--- src/rtl/seq_pkg.sv ---
// rtl/seq_pkg.sv - shared types and opcode constants for the instruction sequencer
package seq_pkg;

   typedef enum logic [2:0] {
      S_IDLE,
      S_FETCH,
      S_DECODE,
      S_EXEC,
      S_MEM,
      S_WB,
      S_HALTED,
      S_ERROR
   } state_t;

   localparam logic [2:0] OP_ADD  = 3'b000;
   localparam logic [2:0] OP_SUB  = 3'b001;
   localparam logic [2:0] OP_LDR  = 3'b100;
   localparam logic [2:0] OP_STR  = 3'b101;
   localparam logic [2:0] OP_HALT = 3'b110;
   localparam logic [2:0] OP_BRZ  = 3'b111;

   typedef struct packed {
      logic reg_write;
      logic mem_read;
      logic mem_write;
      logic branch;
      logic branch_conditional;
   } ctrl_t;

endpackage

--- src/rtl/seq_timeout.sv ---
// rtl/seq_timeout.sv - memory-wait counter shared by the fetch and data phases
module seq_timeout #(
   parameter int TIMEOUT = 15
) (
   input  logic clk,
   input  logic rst,
   input  logic clr_i,
   input  logic inc_i,
   output logic expired_o
);

   localparam int W = $clog2(TIMEOUT + 1);

   logic [W-1:0] cnt_q;
   logic [W-1:0] cnt_d;

   always_comb begin
      cnt_d = cnt_q;
      if (clr_i) begin
         cnt_d = '0;
      end else if (inc_i && (cnt_q != W'(TIMEOUT))) begin
         cnt_d = cnt_q + 1'b1;
      end
   end

   always_ff @(posedge clk or posedge rst) begin
      if (rst) begin
         cnt_q <= '0;
      end else begin
         cnt_q <= cnt_d;
      end
   end

   // One more unacknowledged cycle would make TIMEOUT; the caller gates this with !ack.
   assign expired_o = (cnt_q == W'(TIMEOUT - 1));

endmodule

--- src/rtl/seq_ctrl.sv ---
// rtl/seq_ctrl.sv - multi-cycle fetch/decode/exec/mem/wb sequencer with timed memory handshakes
module seq_ctrl
   import seq_pkg::*;
#(
   parameter int PC_W    = 10,
   parameter int TIMEOUT = 15,
   parameter int CNT_W   = 16
) (
   input  logic             Clk,
   input  logic             Reset,
   input  logic             start,
   input  logic [8:0]       instruction,
   input  logic [2:0]       alu_op,
   input  logic             reg_write,
   input  logic             mem_read,
   input  logic             mem_write,
   input  logic             branch,
   input  logic             branch_conditional,
   input  logic             zero,
   output logic             imem_req,
   input  logic             imem_ack,
   output logic             dmem_req,
   output logic             dmem_we,
   input  logic             dmem_ack,
   output logic             ir_load,
   output logic             pc_en,
   output logic             pc_sel,
   output logic             rf_we,
   output logic [2:0]       alu_op_q,
   output logic             busy,
   output logic             done,
   output logic             err,
   output logic [CNT_W-1:0] cycle_cnt
);

   localparam logic [CNT_W-1:0] CNT_MAX = '1;

   state_t           state_q, state_d;
   ctrl_t            ctrl_q, ctrl_d;
   logic [2:0]       alu_op_d;
   logic [CNT_W-1:0] cnt_q, cnt_d;
   logic             tmo_clr, tmo_inc, tmo_expired;
   logic             unused_ok;

   assign unused_ok = ^{instruction[5:0], PC_W > 0};

   seq_timeout #(
      .TIMEOUT (TIMEOUT)
   ) u_timeout (
      .clk       (Clk),
      .rst       (Reset),
      .clr_i     (tmo_clr),
      .inc_i     (tmo_inc),
      .expired_o (tmo_expired)
   );

   always_ff @(posedge Clk or posedge Reset) begin
      if (Reset) begin
         state_q  <= S_IDLE;
         ctrl_q   <= '0;
         alu_op_q <= '0;
         cnt_q    <= '0;
      end else begin
         state_q  <= state_d;
         ctrl_q   <= ctrl_d;
         alu_op_q <= alu_op_d;
         cnt_q    <= cnt_d;
      end
   end

   always_comb begin
      ctrl_d   = ctrl_q;
      alu_op_d = alu_op_q;
      if (state_q == S_DECODE) begin
         ctrl_d   = '{reg_write, mem_read, mem_write, branch, branch_conditional};
         alu_op_d = alu_op;
      end
   end

   always_comb begin
      state_d  = state_q;
      imem_req = 1'b0;
      ir_load  = 1'b0;
      dmem_req = 1'b0;
      dmem_we  = 1'b0;
      pc_en    = 1'b0;
      pc_sel   = 1'b0;
      rf_we    = 1'b0;
      tmo_inc  = 1'b0;
      unique case (state_q)
         S_IDLE, S_HALTED: begin
            if (start) state_d = S_FETCH;
         end
         S_FETCH: begin
            imem_req = 1'b1;
            if (imem_ack) begin
               ir_load = 1'b1;
               state_d = S_DECODE;
            end else begin
               tmo_inc = 1'b1;
               if (tmo_expired) state_d = S_ERROR;
            end
         end
         S_DECODE: begin
            state_d = (instruction[8:6] == OP_HALT) ? S_HALTED : S_EXEC;
         end
         S_EXEC: begin
            if (ctrl_q.mem_read || ctrl_q.mem_write) begin
               state_d = S_MEM;
            end else if (ctrl_q.branch) begin
               pc_en   = 1'b1;
               pc_sel  = !ctrl_q.branch_conditional || zero;
               state_d = S_FETCH;
            end else begin
               state_d = S_WB;
            end
         end
         S_MEM: begin
            dmem_req = 1'b1;
            dmem_we  = ctrl_q.mem_write;
            if (dmem_ack) begin
               // Stores retire here; loads still need the register write.
               if (ctrl_q.mem_write) begin
                  pc_en   = 1'b1;
                  state_d = S_FETCH;
               end else begin
                  state_d = S_WB;
               end
            end else begin
               tmo_inc = 1'b1;
               if (tmo_expired) state_d = S_ERROR;
            end
         end
         S_WB: begin
            rf_we   = ctrl_q.reg_write;
            pc_en   = 1'b1;
            state_d = S_FETCH;
         end
         S_ERROR: begin
            state_d = S_ERROR;
         end
      endcase
   end

   assign tmo_clr = ((state_d == S_FETCH) || (state_d == S_MEM)) && (state_d != state_q);

   assign busy = !((state_q == S_IDLE) || (state_q == S_HALTED) || (state_q == S_ERROR));
   assign done = (state_q == S_HALTED);
   assign err  = (state_q == S_ERROR);

   always_comb begin
      cnt_d = cnt_q;
      if (((state_q == S_IDLE) || (state_q == S_HALTED)) && start) begin
         cnt_d = '0;
      end else if (busy && (cnt_q != CNT_MAX)) begin
         cnt_d = cnt_q + 1'b1;
      end
   end

   assign cycle_cnt = cnt_q;

endmodule

--- config.mk ---
export PLATFORM = asap7
export DESIGN_NAME = seq_ctrl
export DESIGN_NICKNAME = d
export VERILOG_FILES = /design/src/rtl/seq_pkg.sv /design/src/rtl/seq_timeout.sv /design/src/rtl/seq_ctrl.sv
export SDC_FILE = /design/constraint.sdc
export NUM_CORES = 1
export LEC_CHECK = 0
export ABC_CLOCK_PERIOD_IN_PS = 614
export BUFFER_PORTS_ARGS = -buffer_cell BUFx2_ASAP7_75t_R
export CAP_MARGIN = 30
export CORE_ASPECT_RATIO = 0.5
export CORE_MARGIN = 1
export CORE_UTILIZATION = 50
export CORNER = BC
export DETAILED_ROUTE_END_ITERATION = 8
export GPL_ROUTABILITY_DRIVEN = 0
export GPL_TIMING_DRIVEN = 0
export PLACE_DENSITY = 0.86
export SETUP_SLACK_MARGIN = 5.0
export SLEW_MARGIN = 40
export SYNTH_ARGS = -nofsm -noshare
export SYNTH_HDL_FRONTEND = slang
export SYNTH_SLANG_ARGS = --single-unit
--- constraint.sdc ---
# times in ps, capacitances in fF
create_clock -name Clk -period 614 [get_ports Clk]
set_clock_uncertainty 20 [all_clocks]
set_input_delay 184.2 -clock Clk [delete_from_list [all_inputs] [get_ports Clk]]
set_output_delay 184.2 -clock Clk [all_outputs]
set_load 1 [all_outputs]
Yosys cells after proc, flatten, opt, wreduce, memory -nomap -nowiden
Cells that the tools add are included.
- flip-flop bits (word level): 31
- latch bits: 0
- RAM bits: 0
- bits in read-only memories: 0
- bits of input ports: 23
- output and inout bits: 29
- logic and storage cells: 70
- memories: 0
- add/subtract/negate cells: 2
- multipliers: 0
- div/mod/pow operators: 0
- magnitude comparators: 0
- equality and inequality tests: 14
- shift operators: 0
- mux-type cells: 30
- bitwise operators: 0
- reduce and logical (&&, ||, !) cells: 15
- operators by type and width (cell ; number):
    $mux W16 ; 2
    $mux W3 ; 8
    $pmux W3 S7 ; 1
    $eq A3 B3 Y1 const B ; 6
    $add A16 B1 Y16 const B ; 1
    $ne A16 B16 Y1 const B ; 1
    $mux W1 ; 15
    $mux W4 ; 2
    $eq A3 B1 Y1 const B ; 2
    $eq A3 B2 Y1 const B ; 2
    $logic_or A1 B1 Y1 ; 5
    $add A4 B1 Y4 const B ; 1
    $eq A4 B4 Y1 const B ; 1
    $logic_and A1 B1 Y1 ; 4
    $ne A4 B4 Y1 const B ; 1
    $reduce_bool A2 Y1 ; 2
    $logic_not A3 Y1 ; 1
    $ne A3 B3 Y1 ; 1
    $pmux W1 S3 ; 1
    $logic_not A1 Y1 ; 2
    $pmux W1 S2 ; 1
    $reduce_or A2 Y1 ; 1

Depth between registers and ports, before layout
Gate-level depths: netlist of the first run.
- depth in word-level cells: 8
- gate-level depth with buffers: 9
- gate-level depth less buffers: 7

Modules after synthesis
A second synthesis of the first run with hierarchy kept.
- cell total of the unflattened synthesis: 205
- area total of the unflattened synthesis: 27.250 um^2
- by module, submodules not included (module ; times used ; cells an instance ; area each (um^2) ; seq. area each (um^2)):
    seq_ctrl ; 1 ; 182 ; 23.955 ; 10.235
    seq_timeout ; 1 ; 23 ; 3.295 ; 1.516

Least setup slack after synthesis of the first run
Ideal clock, no wire load.
- path type: input-to-output
- start point: in dmem_ack
- end point: out pc_en
- arrival time: 227.4 ps
- required time: 409.8 ps
- slack: 182.4 ps
- stages on the path: 3
- buffers on the path: 0
- cells stage by stage: NAND2x1 > AOI211x1 > OR2x2
- longest elaborated chain between the ends: 2
- RTL lines (what ; RTL line ; text):
    start: declaration ; seq_ctrl.sv:24 ; input logic dmem_ack,
    $mux W1 ; seq_ctrl.sv:121 ; if (dmem_ack) begin
    $pmux W1 S3 ; seq_ctrl.sv:90 ; unique case (state_q)
    end: declaration ; seq_ctrl.sv:26 ; output logic pc_en,
No other way between the ends.

Final worst setup path of the first run
Ends and elaborated chain as after synthesis.

==> results of run 1 <==
[cells in the mapped netlist]
cell	count
DFFASRHQNx1	31
INVx1	30
NAND2x1	22
OA21x2	16
AND3x1	15
OR3x1	10
AO21x1	7
OR2x2	7
OR4x1	7
AND2x2	6
NOR2x1	6
BUFx2	5
XNOR2x2	5
OA211x2	4
OAI21x1	4
AOI21x1	3
AO32x1	2
AOI211x1	2
BUFx3	2
BUFx4f	2
NAND3x1	2
NOR3x1	2
OR3x2	2
OR5x1	2
AND2x4	1
AOI22x1	1
BUFx6f	1
INVx3	1
OA33x2	1
OR4x2	1
TIEHIx1	1
XNOR2x1	1
[how the worst max path moves through the flow]
stage | from | to | slack, ps | depth (start not counted)
after global routing | dmem_ack | pc_en | 147 | 5
after floorplan | dmem_ack | pc_en | 182 | 3
after global placement | dmem_ack | pc_en | 149 | 5
final | dmem_ack | pc_en | 149 | 5
after detailed placement | dmem_ack | pc_en | 149 | 5
after CTS | dmem_ack | pc_en | 149 | 5
[area by class of cell]
cell class	instances	area (um^2)
inverters	31	1.40
plain buffers	10	0.919
well taps	38	1.11
clock buffers	8	0.787
tie cells	31	1.36
fillers	301	19.7
multi-input cells	129	13.2
flip-flops and latches	31	11.8
repair buffers	45	3.28
[stage by stage]
step,worst slack (ps),utilization
2_1_floorplan,182,-
3_3_place_gp,149,0.617
3_5_place_dp,149,0.617
4_1_cts,149,0.632
5_1_grt,147,0.632
6_report,149,0.632
[kinds of logic (layout without fill, tap and decap cells)]
logic type,Yosys count,in the layout
xor gates and xnor gates,6,6
AOI/OAI and AO/OA,40,40
DFF,31,31
and+or+nand+nor,83,83
buffers and inverters,41,94
other,1,31
[registers in the layout, summed over array words and instances (netlist names)]
register / cells
cycle_cnt: 16
u_timeout.cnt_q: 4
alu_op_q: 3
state_q: 3
ctrl_q: 5
[report_power, final]
group / switching, mW / internal, mW / total [mW]
Clock: 0.0257 / 0.0276 / 0.0533
Sequential: 0.0227 / 0.0934 / 0.116
Combinational: 0.103 / 0.103 / 0.207
[worst min-delay path: stages (launching register included)]
cell and delay, ps:
DFFASRHQNx1 44, NAND2x1 7, OA21x2 11
[metal layers]
metal / wire (um) / global-route usage
M7: 0 / 0
M6: 0 / 0
M5: 29 / 0.0296
M4: 44 / 0.0305
M3: 255 / 0.151
M2: 179 / 0.147
==> out/results.txt, run 1 <==
Port Buf Inserts = 45
Simple-Gate Fraction of Synth Area = 0.287
Ys Warns = 1
Max Cap Violations = 0
Router iterations before antenna repair = 2
Worst Hold Launch = alu_op_q[0]
Die Wd = 12.5 um
Seq/Total Area, Yosys = 0.430
# Post-CTS Setup Buffers = 0
Power Total = 0.376 mW
Vias in the first global route = 2036
DRC errors left = 0
CP peak stage delay = 19 ps
Worst R2R Start = cycle_cnt[1]
Largest net degree at the start of global routing = 32
Final hold violations = 0
Critical path data arrival time = 260 ps
Total number of vias = 2085
Die Y = 7.23 um
Global route overflow = 0
Most frequent cells in the layout = BUFx2 (56), DFFASRHQNx1 (31), TIEHIx1 (31)
Nets = 307
Yosys reg bits = 31
First-pass GRT wire length = 849 um
Hold Path Stages = 2
Peak supply drop = 3.53 mV
Final period util = 0.757
Die footprint = 90.0 um^2
Initial core utilization = 0.511
H-tree levels = 2
Worst-Skew Late Latency = 37 ps
Library cells used by synthesis = 32
Commonest non-fill, non-tap cell in the layout = BUFx2
Area Growth Syn to Fin = 23.8%
R2R Setup Slk = 351 ps
Worst-Margin Slew = 96.6 ps
Number of antenna cells inserted = 0
Setup TNS = 0 ps
Fin crit period = 465 ps
Largest family of logic cells by synthesized area = simple AND/OR/NAND/NOR gates
Hold WS = 28.4 ps
Final Max Tran Viols = 0
Post-Syn Area per Cell = 0.135 um^2
WHS Endpoint = alu_op_q[0]
Slew HR = 0.698
Crit end category = output pin
Hold Crit Class = flip-flop to flip-flop
Top-level port count = 52
Num Clock Sinks = 31
DP HPWL = 399 um
WL final = 510 um
Worst-path cell with the longest stage delay = OR2x2
Post-Place Cell Area = 33.0 um^2
Non-Filler Instances = 323
Area leader, netlist = DFFASRHQNx1
Reg2Reg Capture Point = cycle_cnt[13]
Wire per inst = 1.58 um
Layout cell share with drive strength beyond 1 = 0.379
Total global-route track usage = 0.0728
Count of final setup violators = 0
Root buf cell = BUFx2
PwrDens = 11100 mW/mm^2
Via/cell ratio = 6.46
Worst setup path category = input pin to output pin
R2r worst-path depth = 6
RSZ-0062 raised after global routing = no
Fmax = 2150 MHz
Critical path cell sequence = BUFx2 > NAND2x1 > AOI211x1 > OR2x2 > BUFx2
Required time worst endpoint = 410 ps
Leak Pwr = 17.4 nW
Adder-cell area share of the yosys netlist = 0
Rows = 19
Yosys top cell area share = 0.430
DRT iter0 DRCs = 19
Total CTS buffers = 5
Largest cells by area after synthesis = DFFASRHQNx1 (43%), NAND2x1 (7.0%), OA21x2 (6.0%)
Complex-gate fraction of the synthesized area = 0.161
Final instance area = 33.8 um^2
Startpoint Class = input pin
Crit Path Max Fanout = 3
CTS Buffer Depth = 2
CTS resizes = 0
Outcome = complete, no violations
Hold buffers post-CTS = 0
Core ar. = 53.5 um^2
Delay-heaviest family, CP = simple AND/OR/NAND/NOR gates
Antenna viol nets, final = 0
CTS clk-pin slew, worst paths = 21 ps
Mapped cell area = 27.3 um^2
CP most frequent cell = BUFx2
CP Buf/Inv Count = 2
CTS tree = done
Xor/xnor share of the synthesized area = 0.0358
Cells after DPL = 315
Cell count after synthesis = 202
Note: power is estimated with default switching activity, not from simulation.
==> run 2, diff against run 1 <==
--- a/config.mk
+++ b/config.mk
@@ -5,17 +5,17 @@
 export SDC_FILE = /design/constraint.sdc
 export NUM_CORES = 1
 export LEC_CHECK = 0
-export ABC_CLOCK_PERIOD_IN_PS = 614
+export ABC_CLOCK_PERIOD_IN_PS = 380
 export BUFFER_PORTS_ARGS = -buffer_cell BUFx2_ASAP7_75t_R
 export CAP_MARGIN = 30
 export CORE_ASPECT_RATIO = 0.5
 export CORE_MARGIN = 1
-export CORE_UTILIZATION = 50
+export CORE_UTILIZATION = 49
 export CORNER = BC
 export DETAILED_ROUTE_END_ITERATION = 8
 export GPL_ROUTABILITY_DRIVEN = 0
 export GPL_TIMING_DRIVEN = 0
-export PLACE_DENSITY = 0.86
+export PLACE_DENSITY = 0.88
 export SETUP_SLACK_MARGIN = 5.0
 export SLEW_MARGIN = 40
 export SYNTH_ARGS = -nofsm -noshare
==> constraint.sdc (replaced) <==
# times in ps, capacitances in fF
create_clock -name Clk -period 380 [get_ports Clk]
set_clock_uncertainty 20 [all_clocks]
set_input_delay 114 -clock Clk [delete_from_list [all_inputs] [get_ports Clk]]
set_output_delay 114 -clock Clk [all_outputs]
set_load 1 [all_outputs]
==> run 2 against run 1 <==
Net effect: clock power up 61%; routed wire length up 2.0%; core utilization down 0.65 points; sequential cell count unchanged; global-route usage down 0.099 points; sequential share of layout area unchanged; first-iteration DRC count rose to 3.7 times the previous value; clock-buffer cell count unchanged; die area up 1.6%; worst hold slack better by 0.051 ps; via count up 1.4%; power up 62%.
==> out/results.txt, run 2 (synthesis gave the netlist of run 1 again) <==
DP HPWL = 400 um
Crit end category = output pin
Max Cap Violations = 0
Required time worst endpoint = 246 ps
Seq pwr share = 0.308
Core ar. = 54.0 um^2
Hold buffers post-CTS = 0
Top-level port count = 52
Router iterations before antenna repair = 3
Final Max Tran Viols = 0
M2 wire length = 176 um
Largest net degree at the start of global routing = 32
CTS resizes = 0
Fmax = 3010 MHz
Die Wd = 12.6 um
Vias in the first global route = 2013
Setup TNS = 0 ps
Final instance area = 33.8 um^2
Final hold violations = 0
CTS tree = done
First-pass GRT wire length = 862 um
Psw = 0.246 mW
Num Clock Sinks = 31
Port Buf Inserts = 45
Die Y = 7.28 um
Fin crit period = 332 ps
Worst R2R Start = cycle_cnt[1]
H-tree levels = 2
Area Growth Syn to Fin = 23.8%
Leak Pwr = 17.4 nW
DRT iter0 DRCs = 70
Nets = 307
Count of final setup violators = 0
Final period util = 0.875
DR WL M4 = 45 um
Worst Hold Launch = alu_op_q[0]
Most frequent cells in the layout = BUFx2 (56), DFFASRHQNx1 (31), TIEHIx1 (31)
Total number of vias = 2114
R2R Setup Slk = 116 ps
R2r worst-path depth = 6
Switching Fraction = 0.404
Initial core utilization = 0.506
Global route overflow = 0
Total global-route track usage = 0.0718
Post-Place Cell Area = 33.0 um^2
PwrDens = 18000 mW/mm^2
CTS clk-pin slew, worst paths = 21 ps
Peak supply drop = 7.23 mV
Rows = 19
Root buf cell = BUFx2
DRC errors left = 0
Max reg flops = 16
Critical path data arrival time = 198 ps
Power Total = 0.608 mW
Total CTS buffers = 5
Hold Crit Class = flip-flop to flip-flop
Crit Path Max Fanout = 10
Combinational group share of total power = 0.551
RSZ-0062 raised after global routing = no
Clock share of power = 0.141
Commonest non-fill, non-tap cell in the layout = BUFx2
Antenna viol nets, final = 0
WL final = 520 um
Worst setup path start = state_q[0]
CTS Buffer Depth = 2
Cell-internal power = 0.363 mW
Outcome = complete, no violations
Die footprint = 91.4 um^2
Worst setup path category = flip-flop to output pin
Routed M3 length = 266 um
Crit path capture = pc_sel
Reg2Reg Capture Point = cycle_cnt[13]
Startpoint Class = flip-flop
Worst-Skew Late Latency = 37 ps
Via/cell ratio = 6.54
Slew HR = 0.699
Wire per inst = 1.61 um
Worst-Margin Slew = 96.3 ps
Layout cell share with drive strength beyond 1 = 0.379
Number of antenna cells inserted = 0
# Post-CTS Setup Buffers = 0
run 2: cell counts in the layout (fill, tap and decap cells not counted):
No cell type changed its count.
run 2: worst min-delay path by stage:
stage	depth (start not counted)	to
after floorplan	2	ctrl_q[0]
after global placement	2	ctrl_q[0]
after detailed placement	2	alu_op_q[0]
after CTS	2	alu_op_q[0]
after global routing	2	ctrl_q[0]
final	2	alu_op_q[0]
run 2: metrics by stage:
step,setup slack (ps),instances,hold slack [ps],utilization
floorplan,88.8,232,26.6,-
global placement,55.1,315,27.6,0.611
detailed placement,54.8,315,28.4,0.611
CTS,48.0,323,28.8,0.626
global route,41.9,323,30.3,0.626
finish,47.6,323,28.5,0.626
run 2: layer usage:
metal | up-vias | global-route usage | share of wire
M2 | 1128 | 0.146 | 0.34
M3 | 144 | 0.153 | 0.51
M6 | 0 | 0 | 0
M7 | - | 0 | 0
M5 | 0 | 0.0296 | 0.060
M1 | 801 | - | -
M4 | 41 | 0.0243 | 0.087
run 2: critical path: stages (launching register included):
cell and delay (ps):
DFFASRHQNx1 42, BUFx3 23, INVx3 14, NAND2x1 14, OR4x1 28, INVx1 9
OA21x2 16, BUFx2 13
run 2: cell type report:
type	count	area, um^2
Inverter	31	1.40
Multi-Input combinational cell	129	13.2
Tap cell	38	1.11
Buffer	10	0.919
Clock buffer	8	0.787
Sequential cell	31	11.8
Fill cell	286	20.2
Timing Repair Buffer	45	3.28
Tie cell	31	1.36
run 2: power by group through the flow:
stage	clock network [mW]	registers (mW)	logic, mW
2_1_floorplan	0	0.187	0.276
3_3_place_gp	0	0.189	0.329
3_5_place_dp	0	0.191	0.334
4_1_cts	0.0865	0.187	0.335
5_1_grt	0.0904	0.189	0.348
6_report	0.0860	0.187	0.335
==> run 3, diff against run 2 <==
--- a/config.mk
+++ b/config.mk
@@ -12,10 +12,11 @@
 export CORE_MARGIN = 1
 export CORE_UTILIZATION = 49
 export CORNER = BC
+export CTS_CLUSTER_SIZE = 12
 export DETAILED_ROUTE_END_ITERATION = 8
 export GPL_ROUTABILITY_DRIVEN = 0
 export GPL_TIMING_DRIVEN = 0
-export PLACE_DENSITY = 0.88
+export PLACE_DENSITY_LB_ADDON = 0.25
 export SETUP_SLACK_MARGIN = 5.0
 export SLEW_MARGIN = 40
 export SYNTH_ARGS = -nofsm -noshare
==> run 3 against run 2 <==
Net effect: sequential power barely moved; power barely moved; worst setup slack improved by 1.6 ps; non-clock buffer count rose by 2; cell count rose by 0.62%; clock power barely moved; routed wire length fell by 2.7%; critical path depth did not move; die area did not move; largest power group unchanged.
==> out/results.txt, run 3 (synthesis gave the netlist of run 1 again) <==
Cell-internal power = 0.363 mW
Die Y = 7.28 um
WHS Endpoint = ctrl_q[4]
Final instance area = 34.1 um^2
Setup TNS = 0 ps
CTS clk-pin slew, worst paths = 22 ps
Max Cap Violations = 0
CP peak stage delay = 42 ps
Core ar. = 54.0 um^2
Worst R2R Start = cycle_cnt[0]
Area Growth Syn to Fin = 24.8%
Count of final setup violators = 0
Switching Fraction = 0.402
Vias in the first global route = 1984
Layout cell share with drive strength beyond 1 = 0.380
Seq pwr share = 0.308
Fmax = 3020 MHz
Max reg flops = 16
Wire per inst = 1.56 um
Router iterations before antenna repair = 3
Total global-route track usage = 0.0707
Most frequent cells in the layout = BUFx2 (56), DFFASRHQNx1 (31), TIEHIx1 (31)
Via/cell ratio = 6.35
CTS tree = done
Outcome = complete, no violations
Worst setup path category = flip-flop to output pin
Psw = 0.244 mW
Clock share of power = 0.142
Startpoint Class = flip-flop
Total number of vias = 2063
Global route overflow = 0
Hold Crit Class = flip-flop to flip-flop
Leak Pwr = 17.7 nW
Final Max Tran Viols = 0
Critical path data arrival time = 197 ps
Total CTS buffers = 5
Required time worst endpoint = 246 ps
Combinational group share of total power = 0.550
Commonest non-fill, non-tap cell in the layout = BUFx2
Final period util = 0.870
Die Wd = 12.6 um
Worst-path cell with the longest stage delay = DFFASRHQNx1
PwrDens = 17800 mW/mm^2
Nets = 309
Worst-Skew Late Latency = 37 ps
Top-level port count = 52
Port Buf Inserts = 45
Reg2Reg Capture Point = cycle_cnt[13]
CTS resizes = 0
Hold buffers post-CTS = 0
Post-Place Cell Area = 33.3 um^2
R2R Setup Slk = 119 ps
Peak supply drop = 6.64 mV
DRT iter0 DRCs = 88
Delay-heaviest family, CP = buffers and inverters
R2r worst-path depth = 6
Crit end category = output pin
H-tree levels = 2
First-pass GRT wire length = 856 um
DRC errors left = 0
Antenna viol nets, final = 0
Critical path cell sequence = BUFx3 > INVx3 > NAND2x1 > OR4x1 > INVx1 > OA21x2 > BUFx2
Number of antenna cells inserted = 0
Hold Path Stages = 2
Root buf cell = BUFx2
RSZ-0062 raised after global routing = no
DP HPWL = 399 um
Worst Hold Launch = ctrl_q[4]
CTS Buffer Depth = 2
Fin crit period = 331 ps
Initial core utilization = 0.506
Die footprint = 91.4 um^2
Crit Path Max Fanout = 10
Slew HR = 0.766
Rows = 19
Num Clock Sinks = 31
Final hold violations = 0
WL final = 506 um
# Post-CTS Setup Buffers = 0
Largest net degree at the start of global routing = 13
CP Buf/Inv Count = 4
Worst-Margin Slew = 75.0 ps
run 3: cell count changes in the layout (fill, tap and decap cells not counted), sizes merged:
cell | previous run | this run
BUF | 63 | 65
run 3: routing by layer:
layer	vias up	wire length [um]	GRT usage
M1	805	-	-
M2	1099	180	0.149
M3	128	252	0.147
M4	31	48	0.0260
M5	0	24	0.0248
M6	0	0	0
M7	-	0	0
run 3: worst reg2reg max path, stage by stage, from the launching register on:
cell	delay [ps]
DFFASRHQNx1	56
OR4x2	42
OR3x2	32
OR3x2	36
OR4x1	35
XNOR2x1	12
AND2x4	15
run 3: area by class of cell:
class	instances	area, um^2
fillers	322	19.9
multi-input cells	129	13.2
flip-flops and latches	31	11.8
repair buffers	47	3.57
inverters	31	1.39
tie cells	31	1.36
well taps	38	1.11
plain buffers	10	0.919
clock buffers	8	0.787
run 3: worst max path at each step:
stage / from / endpoint / slack [ps] / depth (start not counted)
after floorplan: dmem_ack / pc_en / 89 / 3
after global placement: dmem_ack / pc_en / 54 / 5
after detailed placement: dmem_ack / pc_en / 54 / 5
after CTS: state_q[0] / pc_sel / 49 / 7
after global routing: state_q[0] / pc_sel / 42 / 7
final: state_q[0] / pc_sel / 49 / 7
run 3: power groups by stage:
stage | logic (mW) | clock network, mW | registers, mW
after floorplan | 0.276 | 0 | 0.187
after global placement | 0.330 | 0 | 0.190
after detailed placement | 0.335 | 0 | 0.191
after CTS | 0.337 | 0.0871 | 0.187
after global routing | 0.350 | 0.0909 | 0.189
final | 0.334 | 0.0861 | 0.187
run 3: stage by stage:
stage	util	cells	power, mW	setup WS [ps]	hold WS (ps)
2_1_floorplan	-	232	0.463	88.8	26.6
4_1_cts	0.631	325	0.611	49.2	28.8
6_report	0.631	325	0.608	49.3	28.4
5_1_grt	0.631	325	0.630	41.5	29.9
3_3_place_gp	0.611	315	0.520	54.4	28.1
3_5_place_dp	0.616	317	0.525	54.2	28.3
